===== config.mk =====
export PLATFORM = ihp-sg13g2
export DESIGN_NAME = hazard_ctrl
export DESIGN_NICKNAME = d
export VERILOG_FILES = /design/src/rtl/hazard_pkg.sv /design/src/rtl/hazard_ctrl_fwd_select.sv /design/src/rtl/hazard_ctrl.sv
export SDC_FILE = /design/constraint.sdc
export NUM_CORES = 1
export LEC_CHECK = 0
export BUFFER_PORTS_ARGS = -buffer_cell sg13g2_buf_2
export CAP_MARGIN = 20
export CORE_ASPECT_RATIO = 0.9
export CORE_MARGIN = 20
export CORE_UTILIZATION = 40
export CTS_CLUSTER_SIZE = 6
export DETAILED_ROUTE_END_ITERATION = 8
export PLACE_DENSITY = 0.67
export RECOVER_POWER = 25
export SETUP_SLACK_MARGIN = 0.5
export SKIP_LAST_GASP = 1
export SLEW_MARGIN = 20
export SYNTH_ARGS = -nofsm -noshare
export SYNTH_HDL_FRONTEND = slang
export SYNTH_SLANG_ARGS = --single-unit

===== constraint.sdc =====
create_clock -name clk -period 4.06 [get_ports clk]
set_clock_uncertainty 0.2 [all_clocks]
set_input_delay 1.015 -clock clk [delete_from_list [all_inputs] [get_ports clk]]
set_output_delay 1.015 -clock clk [all_outputs]
set_load 0.01 [all_outputs]

===== src/rtl/hazard_pkg.sv =====
// Shared types for the pipeline hazard controller: forwarding selects,
// MEM-stage handshake states and the hard-wired zero register.
package hazard_pkg;

  typedef enum logic [1:0] {
    FWD_RF  = 2'b00,
    FWD_WB  = 2'b01,
    FWD_MEM = 2'b10
  } fwd_sel_t;

  typedef enum logic [1:0] {
    RUN  = 2'b00,
    WAIT = 2'b01,
    ERR  = 2'b10
  } mem_state_t;

  localparam logic [4:0] REG_ZERO = 5'd0;

  // True when a producer register is non-zero and names the consumer register.
  function automatic logic reg_match(input logic [4:0] dst, input logic [4:0] src);
    return (dst != REG_ZERO) && (dst == src);
  endfunction

endpackage


===== src/rtl/hazard_ctrl_fwd_select.sv =====
// Forwarding source select for one EX operand; the MEM-stage result beats WB.
module fwd_select
  import hazard_pkg::*;
(
  input  logic [4:0] src,
  input  logic [4:0] WriteReg_M,
  input  logic [4:0] WriteReg_W,
  input  logic       RegWrite_M,
  input  logic       RegWrite_W,
  output fwd_sel_t   sel
);

  // Priority select: newest producer first.
  always_comb begin
    sel = FWD_RF;
    if (RegWrite_M && reg_match(WriteReg_M, src))      sel = FWD_MEM;
    else if (RegWrite_W && reg_match(WriteReg_W, src)) sel = FWD_WB;
  end

endmodule


===== src/rtl/hazard_ctrl.sv =====
// Hazard/sequencing controller for the 5-stage core: stalls, flushes,
// forwarding selects and the data-memory handshake with timeout.
// Optional perf counters (cnt_lw, cnt_br, cnt_mem) under `HAZ_PERF_CNT_EN.
module hazard_ctrl
  import hazard_pkg::*;
#(
  parameter int unsigned MEM_TIMEOUT = 255
`ifdef HAZ_PERF_CNT_EN
  ,
  parameter int unsigned CNT_W = 32
`endif
) (
  input  logic       clk,
  input  logic       rst_n,
  input  logic [4:0] RsD,
  input  logic [4:0] RtD,
  input  logic [4:0] RsE,
  input  logic [4:0] RtE,
  input  logic [4:0] WriteReg_E,
  input  logic [4:0] WriteReg_M,
  input  logic [4:0] WriteReg_W,
  input  logic       RegWrite_E,
  input  logic       RegWrite_M,
  input  logic       RegWrite_W,
  input  logic       MemToReg_E,
  input  logic       MemToReg_M,
  input  logic       BranchD,
  input  logic       RedirectD,
  input  logic       mem_req_M,
  input  logic       dmem_ack,
  output logic       dmem_req,
  output logic       StallF,
  output logic       StallD,
  output logic       StallE,
  output logic       StallM,
  output logic       FlushD,
  output logic       FlushE,
  output logic       FlushW,
  output logic [1:0] ForwardAE,
  output logic [1:0] ForwardBE,
  output logic       ForwardAD,
  output logic       ForwardBD,
  output logic       mem_err
`ifdef HAZ_PERF_CNT_EN
  ,
  output logic [CNT_W-1:0] cnt_lw,
  output logic [CNT_W-1:0] cnt_br,
  output logic [CNT_W-1:0] cnt_mem
`endif
);

  localparam int unsigned TW = $clog2(MEM_TIMEOUT);
  localparam logic [TW-1:0] TIMER_LAST = TW'(MEM_TIMEOUT - 1);

  mem_state_t    state, state_nxt;
  logic [TW-1:0] timer, timer_nxt;
  logic          req_fsm, stall_fsm, err_fsm;
  logic          memstall, lwstall, brstall;
  fwd_sel_t      sel_a, sel_b;

  fwd_select u_fwd_a (
    .src        (RsE),
    .WriteReg_M (WriteReg_M),
    .WriteReg_W (WriteReg_W),
    .RegWrite_M (RegWrite_M),
    .RegWrite_W (RegWrite_W),
    .sel        (sel_a)
  );

  fwd_select u_fwd_b (
    .src        (RtE),
    .WriteReg_M (WriteReg_M),
    .WriteReg_W (WriteReg_W),
    .RegWrite_M (RegWrite_M),
    .RegWrite_W (RegWrite_W),
    .sel        (sel_b)
  );

  // ID branch-compare forwarding and load-use / branch data hazards.
  always_comb begin
    ForwardAE = sel_a;
    ForwardBE = sel_b;
    ForwardAD = RegWrite_M && reg_match(RsD, WriteReg_M);
    ForwardBD = RegWrite_M && reg_match(RtD, WriteReg_M);
    lwstall   = MemToReg_E && (RtE != REG_ZERO) && ((RtE == RsD) || (RtE == RtD));
    brstall   = BranchD &&
                ((RegWrite_E && (reg_match(WriteReg_E, RsD) || reg_match(WriteReg_E, RtD))) ||
                 (MemToReg_M && (reg_match(WriteReg_M, RsD) || reg_match(WriteReg_M, RtD))));
  end

  // Handshake state and timeout counter.
  always_ff @(posedge clk or negedge rst_n) begin
    if (!rst_n) begin
      state <= RUN;
      timer <= '0;
    end else begin
      state <= state_nxt;
      timer <= timer_nxt;
    end
  end

  // Handshake next-state and per-state request/stall/error terms.
  // The ack cycle in WAIT does not stall: the access completes and M must
  // advance, otherwise the held load would re-request in RUN.
  always_comb begin
    state_nxt = state;
    timer_nxt = timer;
    req_fsm   = 1'b0;
    stall_fsm = 1'b0;
    err_fsm   = 1'b0;
    case (state)
      RUN: begin
        req_fsm   = mem_req_M;
        stall_fsm = mem_req_M && !dmem_ack;
        if (mem_req_M && !dmem_ack) begin
          state_nxt = WAIT;
          timer_nxt = '0;
        end
      end
      WAIT: begin
        req_fsm   = 1'b1;
        stall_fsm = !dmem_ack;
        if (dmem_ack)                 state_nxt = RUN;
        else if (timer == TIMER_LAST) state_nxt = ERR;
        else                          timer_nxt = timer + TW'(1);
      end
      ERR: begin
        err_fsm = 1'b1;
      end
      default: state_nxt = RUN;
    endcase
  end

  // Pipeline control; FSM-derived terms are forced low while reset is held.
  always_comb begin
    dmem_req = rst_n && req_fsm;
    memstall = rst_n && stall_fsm;
    mem_err  = rst_n && err_fsm;
    StallF   = lwstall || brstall || memstall || mem_err;
    StallD   = StallF;
    StallE   = memstall || mem_err;
    StallM   = StallE;
    FlushW   = memstall;
    FlushE   = (lwstall || brstall) && !memstall && !mem_err;
    FlushD   = RedirectD && !StallD;
  end

`ifdef HAZ_PERF_CNT_EN
  // Saturating stall-cycle counters.
  always_ff @(posedge clk or negedge rst_n) begin
    if (!rst_n) begin
      cnt_lw  <= '0;
      cnt_br  <= '0;
      cnt_mem <= '0;
    end else begin
      if (lwstall  && (cnt_lw  != '1)) cnt_lw  <= cnt_lw  + CNT_W'(1);
      if (brstall  && (cnt_br  != '1)) cnt_br  <= cnt_br  + CNT_W'(1);
      if (memstall && (cnt_mem != '1)) cnt_mem <= cnt_mem + CNT_W'(1);
    end
  end
`endif

endmodule


==> Yosys cells after proc, flatten, opt, wreduce, memory -nomap -nowiden <==
Cells that the tools add are included.
{ "word_totals": {"regBits": 10, "in_bits": 46, "out_inout_bits": 15, "wordCells": 88} }
{ "op_classes": {"add_sub_neg": 1, "eq_ne": 19, "muxes": 15, "bitwise": 1, "reduce_logical": 50} }
{ "op_table": {"columns": ["cell", "n"], "rows": [
  ["$eq 5x5->1", 12],
  ["$reduce_bool 5->1", 6],
  ["$logic_and 1x1->1", 28],
  ["$mux 8", 3],
  ["$pmux 8 s2", 1],
  ["$mux 2", 5],
  ["$add 8x1->8 const B", 1],
  ["$eq 8x8->1 const B", 1],
  ["$logic_or 1x1->1", 8],
  ["$ne 2x2->1 const B", 3],
  ["$pmux 2 s3", 1],
  ["$logic_not 1->1", 4],
  ["$pmux 1 s2", 2],
  ["$reduce_and 4->1", 1],
  ["$mux 1", 3],
  ["$ne 3x3->1 const B", 1],
  ["$reduce_and 3->1", 1],
  ["$eq 2x1->1 const B", 1],
  ["$eq 2x2->1 const B", 1],
  ["$logic_not 2->1", 1],
  ["$reduce_bool 2->1", 1],
  ["$not 1->1", 1]
]} }

==> Longest topological paths before layout <==
Gate-level depths: netlist (run 1).
{ "depth": {"depth_word": 11, "mapped_depth": 6, "ltp_nobuf": 6} }

==> Cells and area by module <==
From an unflattened synthesis (run 1), not the netlist that was laid out.
{ "unflattened": {"cells_unflattened": 177, "area_unflattened_um2": 2345.9} }
{ "modules_own_cells": {"columns": ["module", "n_inst", "cells_each", "area_each_um2", "seq_area_each_um2"], "rows": [
  ["hazard_ctrl", 1, 137, 1830.6, 489.9],
  ["fwd_select", 2, 20, 257.6, 0.0]
]} }

==> Worst setup path before layout (run 1) <==
OpenSTA, ideal clock, no wires.
{ "synth_timing": {"kind": "input-to-output", "start": "in WriteReg_M[0]", "end": "out StallF", "arrival_ns": 1.737, "required_ns": 2.845, "setup_slack_ns": 1.108, "path_stages": 6, "path_buffers": 1, "cell_sequence": "nor4_2 -> a221oi_1 -> a22oi_1 -> o21ai_1 -> or3_1 -> buf_1"} }
{ "synth_between": {"elab_chain_len": 9, "word_cells_on_any_way": 12} }
{ "synth_lines": {"columns": ["item", "line_no", "text"], "rows": [
  ["from (decl)", "hazard_ctrl.sv:20", "input logic [4:0] WriteReg_M,"],
  ["$eq 5x5->1 or $reduce_bool 5->1 (tied branches)", "hazard_pkg.sv:21", "return (dst != REG_ZERO) && (dst == src);"],
  ["$logic_and 1x1->1", "hazard_pkg.sv:21", null],
  ["$logic_or 1x1->1 *", "hazard_ctrl.sv:88", "(MemToReg_M && (reg_match(WriteReg_M, RsD) || reg_match(WriteReg_M, RtD))));"],
  ["$logic_and 1x1->1 *", "hazard_ctrl.sv:88", null],
  ["$logic_or 1x1->1 *", "hazard_ctrl.sv:87", "((RegWrite_E && (reg_match(WriteReg_E, RsD) || reg_match(WriteReg_E, RtD))) ||"],
  ["$logic_and 1x1->1 *", "hazard_ctrl.sv:86", "brstall = BranchD &&"],
  ["$logic_or 1x1->1 * (3 in a row)", "hazard_ctrl.sv:139", "StallF = lwstall || brstall || memstall || mem_err;"],
  ["to (decl)", "hazard_ctrl.sv:32", "output logic StallF,"]
]} }
Every way passes the cells marked *; elsewhere a longest branch is shown, timed or not.

==> Worst setup path after layout (run 1) <==
{ "layout_timing": {"start": "in WriteReg_M[0]", "end": "out FlushD"} }
{ "layout_between": {"elab_chain_len": 11, "word_cells_on_any_way": 14} }
{ "layout_lines": {"columns": ["item", "line_no", "text"], "rows": [
  ["$eq 5x5->1 or $reduce_bool 5->1 (tied branches)", "hazard_pkg.sv:21", null],
  ["$logic_and 1x1->1", "hazard_pkg.sv:21", null],
  ["$logic_or 1x1->1 *", "hazard_ctrl.sv:88", null],
  ["$logic_and 1x1->1 *", "hazard_ctrl.sv:88", null],
  ["$logic_or 1x1->1 *", "hazard_ctrl.sv:87", null],
  ["$logic_and 1x1->1 *", "hazard_ctrl.sv:86", null],
  ["$logic_or 1x1->1 * (3 in a row)", "hazard_ctrl.sv:139", null],
  ["$logic_not 1->1 *", "hazard_ctrl.sv:145", "FlushD = RedirectD && !StallD;"],
  ["$logic_and 1x1->1 *", "hazard_ctrl.sv:145", null],
  ["to (decl)", "hazard_ctrl.sv:36", "output logic FlushD,"]
]} }
Marked as above.

==> results_dict.tcl, run 1 <==
set metrics [dict create \
    syn_area_um2 2290 \
    path_class "primary input to output pin" \
    clkLatencyLatePin_ns 0.17 \
    track_usage_pct 5.74 \
    drv_fanout 0 \
    cts_buffer_depth 2 \
    synth-simple-area-share_pct 33.5 \
    yosys.area.top_type "xor2_1" \
    synthTopCellsByArea "xor2_1 25%, dfrbpq_1 21%, nor4_2 5.7%" \
    root_buffer "buf_4" \
    syn_inst 165 \
    place_ws_ns 0.909 \
    std_cell_rows 18 \
    cts.sinks 10 \
    synthToLayoutAreaGrowth_pct 25.2 \
    synthXorXnorAreaFrac_pct 31.1 \
    synth_compound_area_share_pct 8.40 \
    fin_crit_sh_pct 78.1 \
    min_path_type "flip-flop to flip-flop" \
    io_buffers 60 \
    p_leak_nw 169 \
    wl_metal2_mm 2.97 \
    detail-route-antenna-nets 0 \
    start_util_pct 42.5 \
    synth_common_cells "40 x xor2_1, 12 x nor2_1, 10 x dfrbpq_1" \
    tapcell.inserted 0 \
    rsz0062_at_grt "false" \
    synth_cell_types 31 \
    drtIter0Drc 39 \
    critical_path_arrival_ns 1.95 \
    outcome "complete, no violations" \
    synth_comb_area_leader "simple AND/OR/NAND/NOR gates" \
    grt_max_degree 8 \
    crit_fanout 6 \
    wl_mm 5.60 \
    die_h_um 112 \
    ir_worst_vdd_uv 902 \
    setup_viol 0 \
    muxShareOfSynthArea_pct 2.38 \
    num_vias 1284 \
    grt-ovfl-total 0 \
    grt_first_pass_wirelength_mm 8.66 \
    fin_setup_tns_ns 0 \
    yosysSeqAreaShare_pct 21.4 \
    worst_pin_slew_ns 0.423 \
    route.metal3.wl_mm 2.62 \
    die_area_um2 13400 \
    h-tree-depth 1 \
    dr.pass1.iters 4 \
    diodes 0 \
    drc_errors 0 \
    hold_violations 0 \
    numCtsBuffers 3 \
    fmax_ghz 0.316 \
    syn-num-nets 211 \
    final.min_clock_period_ns 3.17 \
    drive_above_1_share_pct 32.6 \
    metal4_length_um 14 \
    synth.most_common_cell "xor2_1" \
    post-route-util_pct 53.2 \
    start_kind "primary input" \
    nets 275 \
    ys_seq_elements 10 \
    gp_congestion 0.579 \
    critPathRequiredTime_ns 2.84 \
    cap_viol_max_count 0 \
    clk_pin_slew_worst_paths_ns 0.04 \
    report.final.slew_viol_count 0 \
    core_area_um2 5390 \
    timing.hold.ws_ns 0.0931 \
    synth.avg_cell_area_um2 13.9 \
    cts_tree "done" \
    grt_pass1_vias 1448 \
    synth_ff_type "dfrbpq_1" \
    fin_ws_ns 0.891 \
    stdcell_area_um2 2860 \
    cts_setup_buffers 0 \
    end_kind "output pin" \
    cts_hold_buf 0 \
    cts_resized 0 \
    antenna_found_initial 0 \
    wire_per_inst_um 24.7 \
    hpwl_mm 4.87 \
    drt-vias-per-instance 5.66 \
    yosys_warnings 1 \
    slew-limit-headroom_pct 83.1 \
    dpl_cell_area_um2 2820 \
    io-pin-count 61 \
    fp.dieW_um 120 \
    synth_top_area_share_pct 25.4 \
    power_density_nw_per_um2 100 \
]
[critical path, cell delays in order]
cell	delay, ns
buf_2	0.10
nor4_2	0.20
a221oi_1	0.15
a22oi_1	0.15
o21ai_1	0.10
nor4_1	0.12
buf_2	0.13
[per-layer routing]
metal   vias up  GRT usage [%]  part of all wire, %
Metal5        -              0                    0
Metal1      704              -                    -
Metal4        0              0                 0.25
Metal3        8           9.90                   47
Metal2      572           13.5                   53
[stage by stage]
| step | power (mW) | cells |
|---|---|---|
| after floorplan | 0.199 | 165 |
| after global placement | 0.239 | 224 |
| after detailed placement | 0.240 | 224 |
| after CTS | 0.288 | 227 |
| after global routing | 0.300 | 227 |
| final | 0.287 | 227 |
[cells by family (layout without fill, tap and decap cells)]
logic type,count (synthesis),count (layout)
muxes,3,3
xor gates and xnor gates,49,49
DFF,10,10
AOI/OAI and AO/OA,19,19
buffers and inverters,12,74
and+or+nand+nor,72,72
[where the power goes]
| group | internal, mW | switching (mW) | total (mW) |
|---|---|---|---|
| clock | 0.0271 | 0.0211 | 0.0483 |
| sequential | 0.144 | 0.00619 | 0.150 |
| combinational | 0.0430 | 0.0450 | 0.0881 |
| total | 0.214 | 0.0722 | 0.287 |
[worst paths after layout]
path	from	endpoint	slack [ns]	depth (start not counted)
worst min register to register	timer[4]$_DFFE_PN0P_	timer[4]$_DFFE_PN0P_	0.09	1
worst min-delay path	timer[4]$_DFFE_PN0P_	timer[4]$_DFFE_PN0P_	0.09	1
worst max-delay path	WriteReg_M[0]	FlushD	0.89	7
max in group asynchronous	rst_n	timer[6]$_DFFE_PN0P_	2.48	2
min in group asynchronous	rst_n	state[1]$_DFFE_PN0P_	0.92	1
worst max register to register	state[1]$_DFFE_PN0P_	timer[4]$_DFFE_PN0P_	2.80	4
[cell usage in the layout, fill, tap and decap left out, types with 2 or more instances in the layout]
master    Yosys  final
buf_2         1     59
xor2_1       40     40
nor2_1       12     12
dfrbpq_1     10     10
xnor2_1       9      9
nand2_1       9      9
inv_1         9      9
a21oi_1       8      8
nor4_1        6      6
nor4_2        6      6
nor3_1        6      6
and2_1        5      5
nand4_1       5      5
o21ai_1       5      5
nand3_1       4      4
mux2_1        3      3
nor2b_1       3      3
a22oi_1       3      3
or3_1         3      3
buf_4         0      3
buf_1         2      3
or2_1         2      2
and3_1        2      2
nor2_2        2      2
nand3b_1      2      2
and4_2        2      2
[final cells by class]
type                    count  area [um^2]
multi-input cells         143         1730
clock buffers               3         43.5
inverters                   9         49.0
flip-flops and latches     10          490
repair buffers             62          557
fillers                   338         2520
[flip-flops by register name (all words and copies together) (netlist names)]
| register | cells |
|---|---|
| state | 2 |
| timer | 8 |
(Power assumes the default switching activity.)
==> run 2, diff against run 1 <==
PLACE_DENSITY = 0.69   (was 0.67)
clock period = 2.6 ns   (was 4.06 ns; I/O delays follow)
==> results_dict.tcl, run 2 (synthesis results as in run 1) <==
set metrics [dict create \
    largest_register "timer" \
    wire_per_inst_um 26.0 \
    fin_setup_tns_ns 0 \
    setup_viol 0 \
    cts_tree "done" \
    drive_above_1_share_pct 33.6 \
    layout.area.seq_um2 490 \
    power_density_nw_per_um2 149 \
    num_vias 1389 \
    final_common_cell "buf_2" \
    ir_worst_vdd_uv 873 \
    slew-limit-headroom_pct 84.7 \
    hpwl_mm 4.91 \
    end_kind "output pin" \
    report.final.slew_viol_count 0 \
    std_cell_rows 18 \
    start_util_pct 42.5 \
    drc_errors 0 \
    grt-ovfl-total 0 \
    p_clk_share_pct 16.3 \
    root_buffer "buf_4" \
    grt_max_degree 9 \
    worst_pin_slew_ns 0.383 \
    h-tree-depth 1 \
    rsz0062_at_grt "true" \
    antenna_found_initial 0 \
    fillCellCount 306 \
    fin_crit_sh_pct 92.8 \
    dr.pass1.iters 4 \
    drv_fanout 0 \
    drtIter0Drc 43 \
    fp.dieW_um 120 \
    clk_pin_slew_worst_paths_ns 0.04 \
    grt_pass1_vias 1461 \
    critical_path_arrival_ns 1.56 \
    tapcell.inserted 0 \
    min_path_type "flip-flop to flip-flop" \
    die_h_um 112 \
    grt_first_pass_wirelength_mm 8.68 \
    p_comb_share_pct 33.6 \
    start_kind "primary input" \
    clkLatencyLatePin_ns 0.17 \
    detail-route-antenna-nets 0 \
    p_leak_nw 161 \
    numCtsBuffers 3 \
    wl_mm 6.18 \
    multi_input_comb_area_um2 1730 \
    p_int_mw 0.348 \
    crit_fanout 4 \
    io-pin-count 61 \
    track_usage_pct 5.80 \
    nets 286 \
    core_area_um2 5390 \
    power_frac_seq_pct 50.1 \
    p_switching_mw 0.117 \
    drt-vias-per-instance 5.84 \
    fmax_ghz 0.415 \
    largest_reg_flops 8 \
    final.min_clock_period_ns 2.41 \
    synthToLayoutAreaGrowth_pct 36.2 \
    io_buffers 60 \
    cts.sinks 10 \
    cap_viol_max_count 0 \
    path_class "primary input to output pin" \
    cts_buffer_depth 2 \
    layout_common_cells "55 x buf_2, 40 x xor2_1, 11 x nor2_1, 11 x buf_1, 10 x dfrbpq_1" \
    cts_hold_buf 0 \
    outcome "complete, no violations" \
    reg_top3 "timer: 8 flops, state: 2 flops" \
    gp_congestion 0.590 \
    fin_total_pwr_mw 0.465 \
    diodes 0 \
    critPathRequiredTime_ns 1.75 \
    swShare_pct 25.2 \
    die_area_um2 13400 \
    hold_violations 0 \
]
run 2: cell count changes in the layout (fill, tap and decap cells not counted), moves of 3 or more:
cell / change
buf_1: +8
buf_16: +3
buf_2: -4
buf_8: +3
run 2: power groups by stage:
stage	clock network, mW	logic (mW)	registers (mW)
after CTS	0.0767	0.146	0.233
after global routing	0.0833	0.169	0.235
final	0.0757	0.156	0.233
after floorplan	0	0.0777	0.233
after detailed placement	0	0.138	0.236
after global placement	0	0.136	0.236
run 2: path summary, 6_finish.rpt:
kind                                      startpoint                    to  slack, ns  cells after the start
worst max-delay path                   WriteReg_M[4]                StallD       0.19                      8
worst min-delay path            timer[4]$_DFFE_PN0P_  timer[4]$_DFFE_PN0P_       0.09                      1
worst max register to register  timer[3]$_DFFE_PN0P_  timer[3]$_DFFE_PN0P_       1.35                      5
worst min register to register  timer[4]$_DFFE_PN0P_  timer[4]$_DFFE_PN0P_       0.09                      1
max in group asynchronous                      rst_n  timer[1]$_DFFE_PN0P_       1.38                      2
min in group asynchronous                      rst_n  state[0]$_DFFE_PN0P_       0.52                      1
run 2: layout make-up:
cell class	count	area share, %
clock buffer	3	1.40
timing repair buffer	73	25.7
multi-input combinational	143	55.6
inverter	9	1.63
sequential	10	15.7
run 2: layer usage:
| layer | GRT usage (%) | share of wire (%) | vias to the layer above | routed length [um] |
|---|---|---|---|---|
| Metal5 | 0 | 0 | - | 0 |
| Metal4 | 0 | 1.4 | 0 | 84 |
| Metal3 | 9.90 | 44 | 30 | 2750 |
| Metal2 | 13.7 | 54 | 633 | 3350 |
| Metal1 | - | - | 726 | - |
run 2: worst max-delay path, cell delays in order:
cell and delay [ns]:
buf_16 0.06, buf_1 0.07, xor2_1 0.12, nor4_2 0.17, a22oi_1 0.14, o21ai_1 0.14
or3_1 0.12, buf_2 0.09
run 2: per-stage QoR:
| step | util [%] | std cells | setup WS (ns) | cell area, um^2 | hold slack [ns] |
|---|---|---|---|---|---|
| global route | 57.8 | 238 | 0.122 | 3120 | 0.103 |
| finish | 57.8 | 238 | 0.188 | 3120 | 0.0894 |
| global placement | 52.4 | 224 | 0.183 | 2820 | 0.0739 |
| CTS | 55.8 | 233 | 0.197 | 3010 | 0.0901 |
| floorplan | - | 165 | 0.378 | 2290 | 0.0580 |
| detailed placement | 52.4 | 224 | 0.142 | 2820 | 0.0796 |
run 2: timing repair:
item / in CTS / in global routing
endpoints found under the setup margin: 10 / 12
pin swaps: 4 / 8
setup buffers: 6 / 5
resized for setup: 10 / 10
==> run 3, diff against run 2 <==
CORE_MARGIN = default   (was 20)
HOLD_SLACK_MARGIN = 0.08   (was default)
MAX_ROUTING_LAYER = Metal4   (was default)
==> results_dict.tcl, run 3 (synthesis results as in run 1) <==
set metrics [dict create \
    p_clk_share_pct 16.0 \
    power_density_nw_per_um2 148 \
    grt_pass1_vias 1520 \
    p_comb_share_pct 33.8 \
    power_frac_seq_pct 50.2 \
    fin_total_pwr_mw 0.466 \
    start_kind "primary input" \
    root_buffer "buf_4" \
    setup_viol 0 \
    p_leak_nw 160 \
    outcome "complete, no violations" \
    diodes 0 \
    largest_register "timer" \
    swShare_pct 25.1 \
    start_util_pct 42.5 \
    detail-route-antenna-nets 0 \
    clk_pin_slew_worst_paths_ns 0.04 \
    drt-vias-per-instance 5.67 \
    cts.sinks 10 \
    die_area_um2 12200 \
    report.final.slew_viol_count 0 \
    cts_tree "done" \
    numCtsBuffers 3 \
    hpwl_mm 4.85 \
    clkLatencyLatePin_ns 0.17 \
    path_class "primary input to output pin" \
    fmax_ghz 0.405 \
    drtIter0Drc 72 \
    synthToLayoutAreaGrowth_pct 37.6 \
    layout_common_cells "56 x buf_2, 40 x xor2_1, 16 x buf_1" \
    metal4_length_um 133 \
    wl_metal2_mm 3.21 \
    route.metal3.wl_mm 2.74 \
    drive_above_1_share_pct 33.3 \
    cap_viol_max_count 0 \
    end_kind "output pin" \
    fin_setup_tns_ns 0 \
    io-pin-count 61 \
    slew-limit-headroom_pct 84.4 \
    h-tree-depth 1 \
    max_stage_delay_ns 0.19 \
    die_h_um 107 \
    cp_slowest_cell "nor4_2" \
    grt_first_pass_wirelength_mm 9.48 \
    hold_violations 0 \
    cts_hold_buf 0 \
    tapcell.inserted 0 \
    final.min_clock_period_ns 2.47 \
    rsz0062_at_grt "true" \
    p_switching_mw 0.117 \
    antenna_found_initial 0 \
    grt-ovfl-total 0 \
    nets 291 \
    worst_pin_slew_ns 0.391 \
    io_buffers 60 \
    track_usage_pct 9.89 \
    reg_top3 "timer: 8 flops, state: 2 flops" \
    crit_fanout 3 \
    critical_path_arrival_ns 1.62 \
    fin_crit_sh_pct 94.9 \
    fp.dieW_um 115 \
    wire_per_inst_um 25.0 \
    std_cell_rows 18 \
    critPathRequiredTime_ns 1.75 \
    path_cells "buf_16 > nor4_2 > a221oi_1 > a22oi_1 > buf_1 > or3_1 > nand3_1 > buf_2" \
    p_int_mw 0.349 \
    drv_fanout 0 \
    timing.hold.ws_ns 0.0920 \
    gp_congestion 0.766 \
    largest_reg_flops 8 \
    core_area_um2 5390 \
    wl_mm 6.09 \
    final_common_cell "buf_2" \
    num_vias 1379 \
    dr.pass1.iters 4 \
    min_path_type "flip-flop to flip-flop" \
    cts_buffer_depth 2 \
    ir_worst_vdd_uv 813 \
    drc_errors 0 \
    grt_max_degree 9 \
]
==> run 3: cell count changes in the layout (fill, tap and decap cells not counted), sizes merged <==
cell  change
buf       +5
==> run 3: worst paths after layout <==
kind                            slack [ns]              endpoint  cells after the start                  from
worst max-delay path                  0.13                FlushE                      8         WriteReg_M[3]
worst min-delay path                  0.09  timer[4]$_DFFE_PN0P_                      1  timer[4]$_DFFE_PN0P_
worst max register to register        1.36  timer[6]$_DFFE_PN0P_                      5  timer[2]$_DFFE_PN0P_
worst min register to register        0.09  timer[4]$_DFFE_PN0P_                      1  timer[4]$_DFFE_PN0P_
max in group asynchronous             1.46  timer[6]$_DFFE_PN0P_                      2                 rst_n
min in group asynchronous             0.57  state[1]$_DFFE_PN0P_                      1                 rst_n
==> run 3: cell type report <==
type,count,area (um^2)
multi-input cells,143,1740
clock buffers,3,43.5
flip-flops and latches,10,490
repair buffers,78,822
inverters,9,50.8
fillers,294,2240
==> run 3: layer usage <==
metal | track usage [%] | up-vias | share of wire, %
Metal4 | 0 | 0 | 2.2
Metal3 | 11.7 | 22 | 45
Metal1 | - | 738 | -
Metal2 | 17.4 | 619 | 53
Metal5 | - | - | 0
==> run 3: power groups by stage <==
| stage | registers, mW | logic [mW] | clock network, mW |
|---|---|---|---|
| 6_report | 0.234 | 0.157 | 0.0747 |
| 5_1_grt | 0.235 | 0.171 | 0.0849 |
| 4_1_cts | 0.234 | 0.152 | 0.0778 |
| 3_5_place_dp | 0.236 | 0.138 | 0 |
| 3_3_place_gp | 0.236 | 0.136 | 0 |
| 2_1_floorplan | 0.233 | 0.0777 | 0 |
==> run 3: stage by stage <==
stage          cell area (um^2)  utilization [%]  instances  setup slack (ns)
2_1_floorplan              2290                -        165             0.378
3_3_place_gp               2830             52.5        225             0.188
3_5_place_dp               2830             52.5        225             0.148
4_1_cts                    3100             57.6        241             0.178
5_1_grt                    3150             58.4        243             0.101
6_report                   3150             58.4        243             0.132
==> run 3: critical path: cells and delay by family <==
kind / cells / cell delay [ns]
AO/OA/AOI/OAI: 2 / 0.36
buffers and inverters: 3 / 0.27
AND/OR/NAND/NOR: 3 / 0.33
==> run 3: timing repair <==
item | 4_1_cts | 5_1_grt
setup endpoints to repair | 10 | 12
setup buffers | 13 | 2
hold endpoints to repair | 0 | 0
resized for setup | 13 | 5
pin swaps | 10 | 11
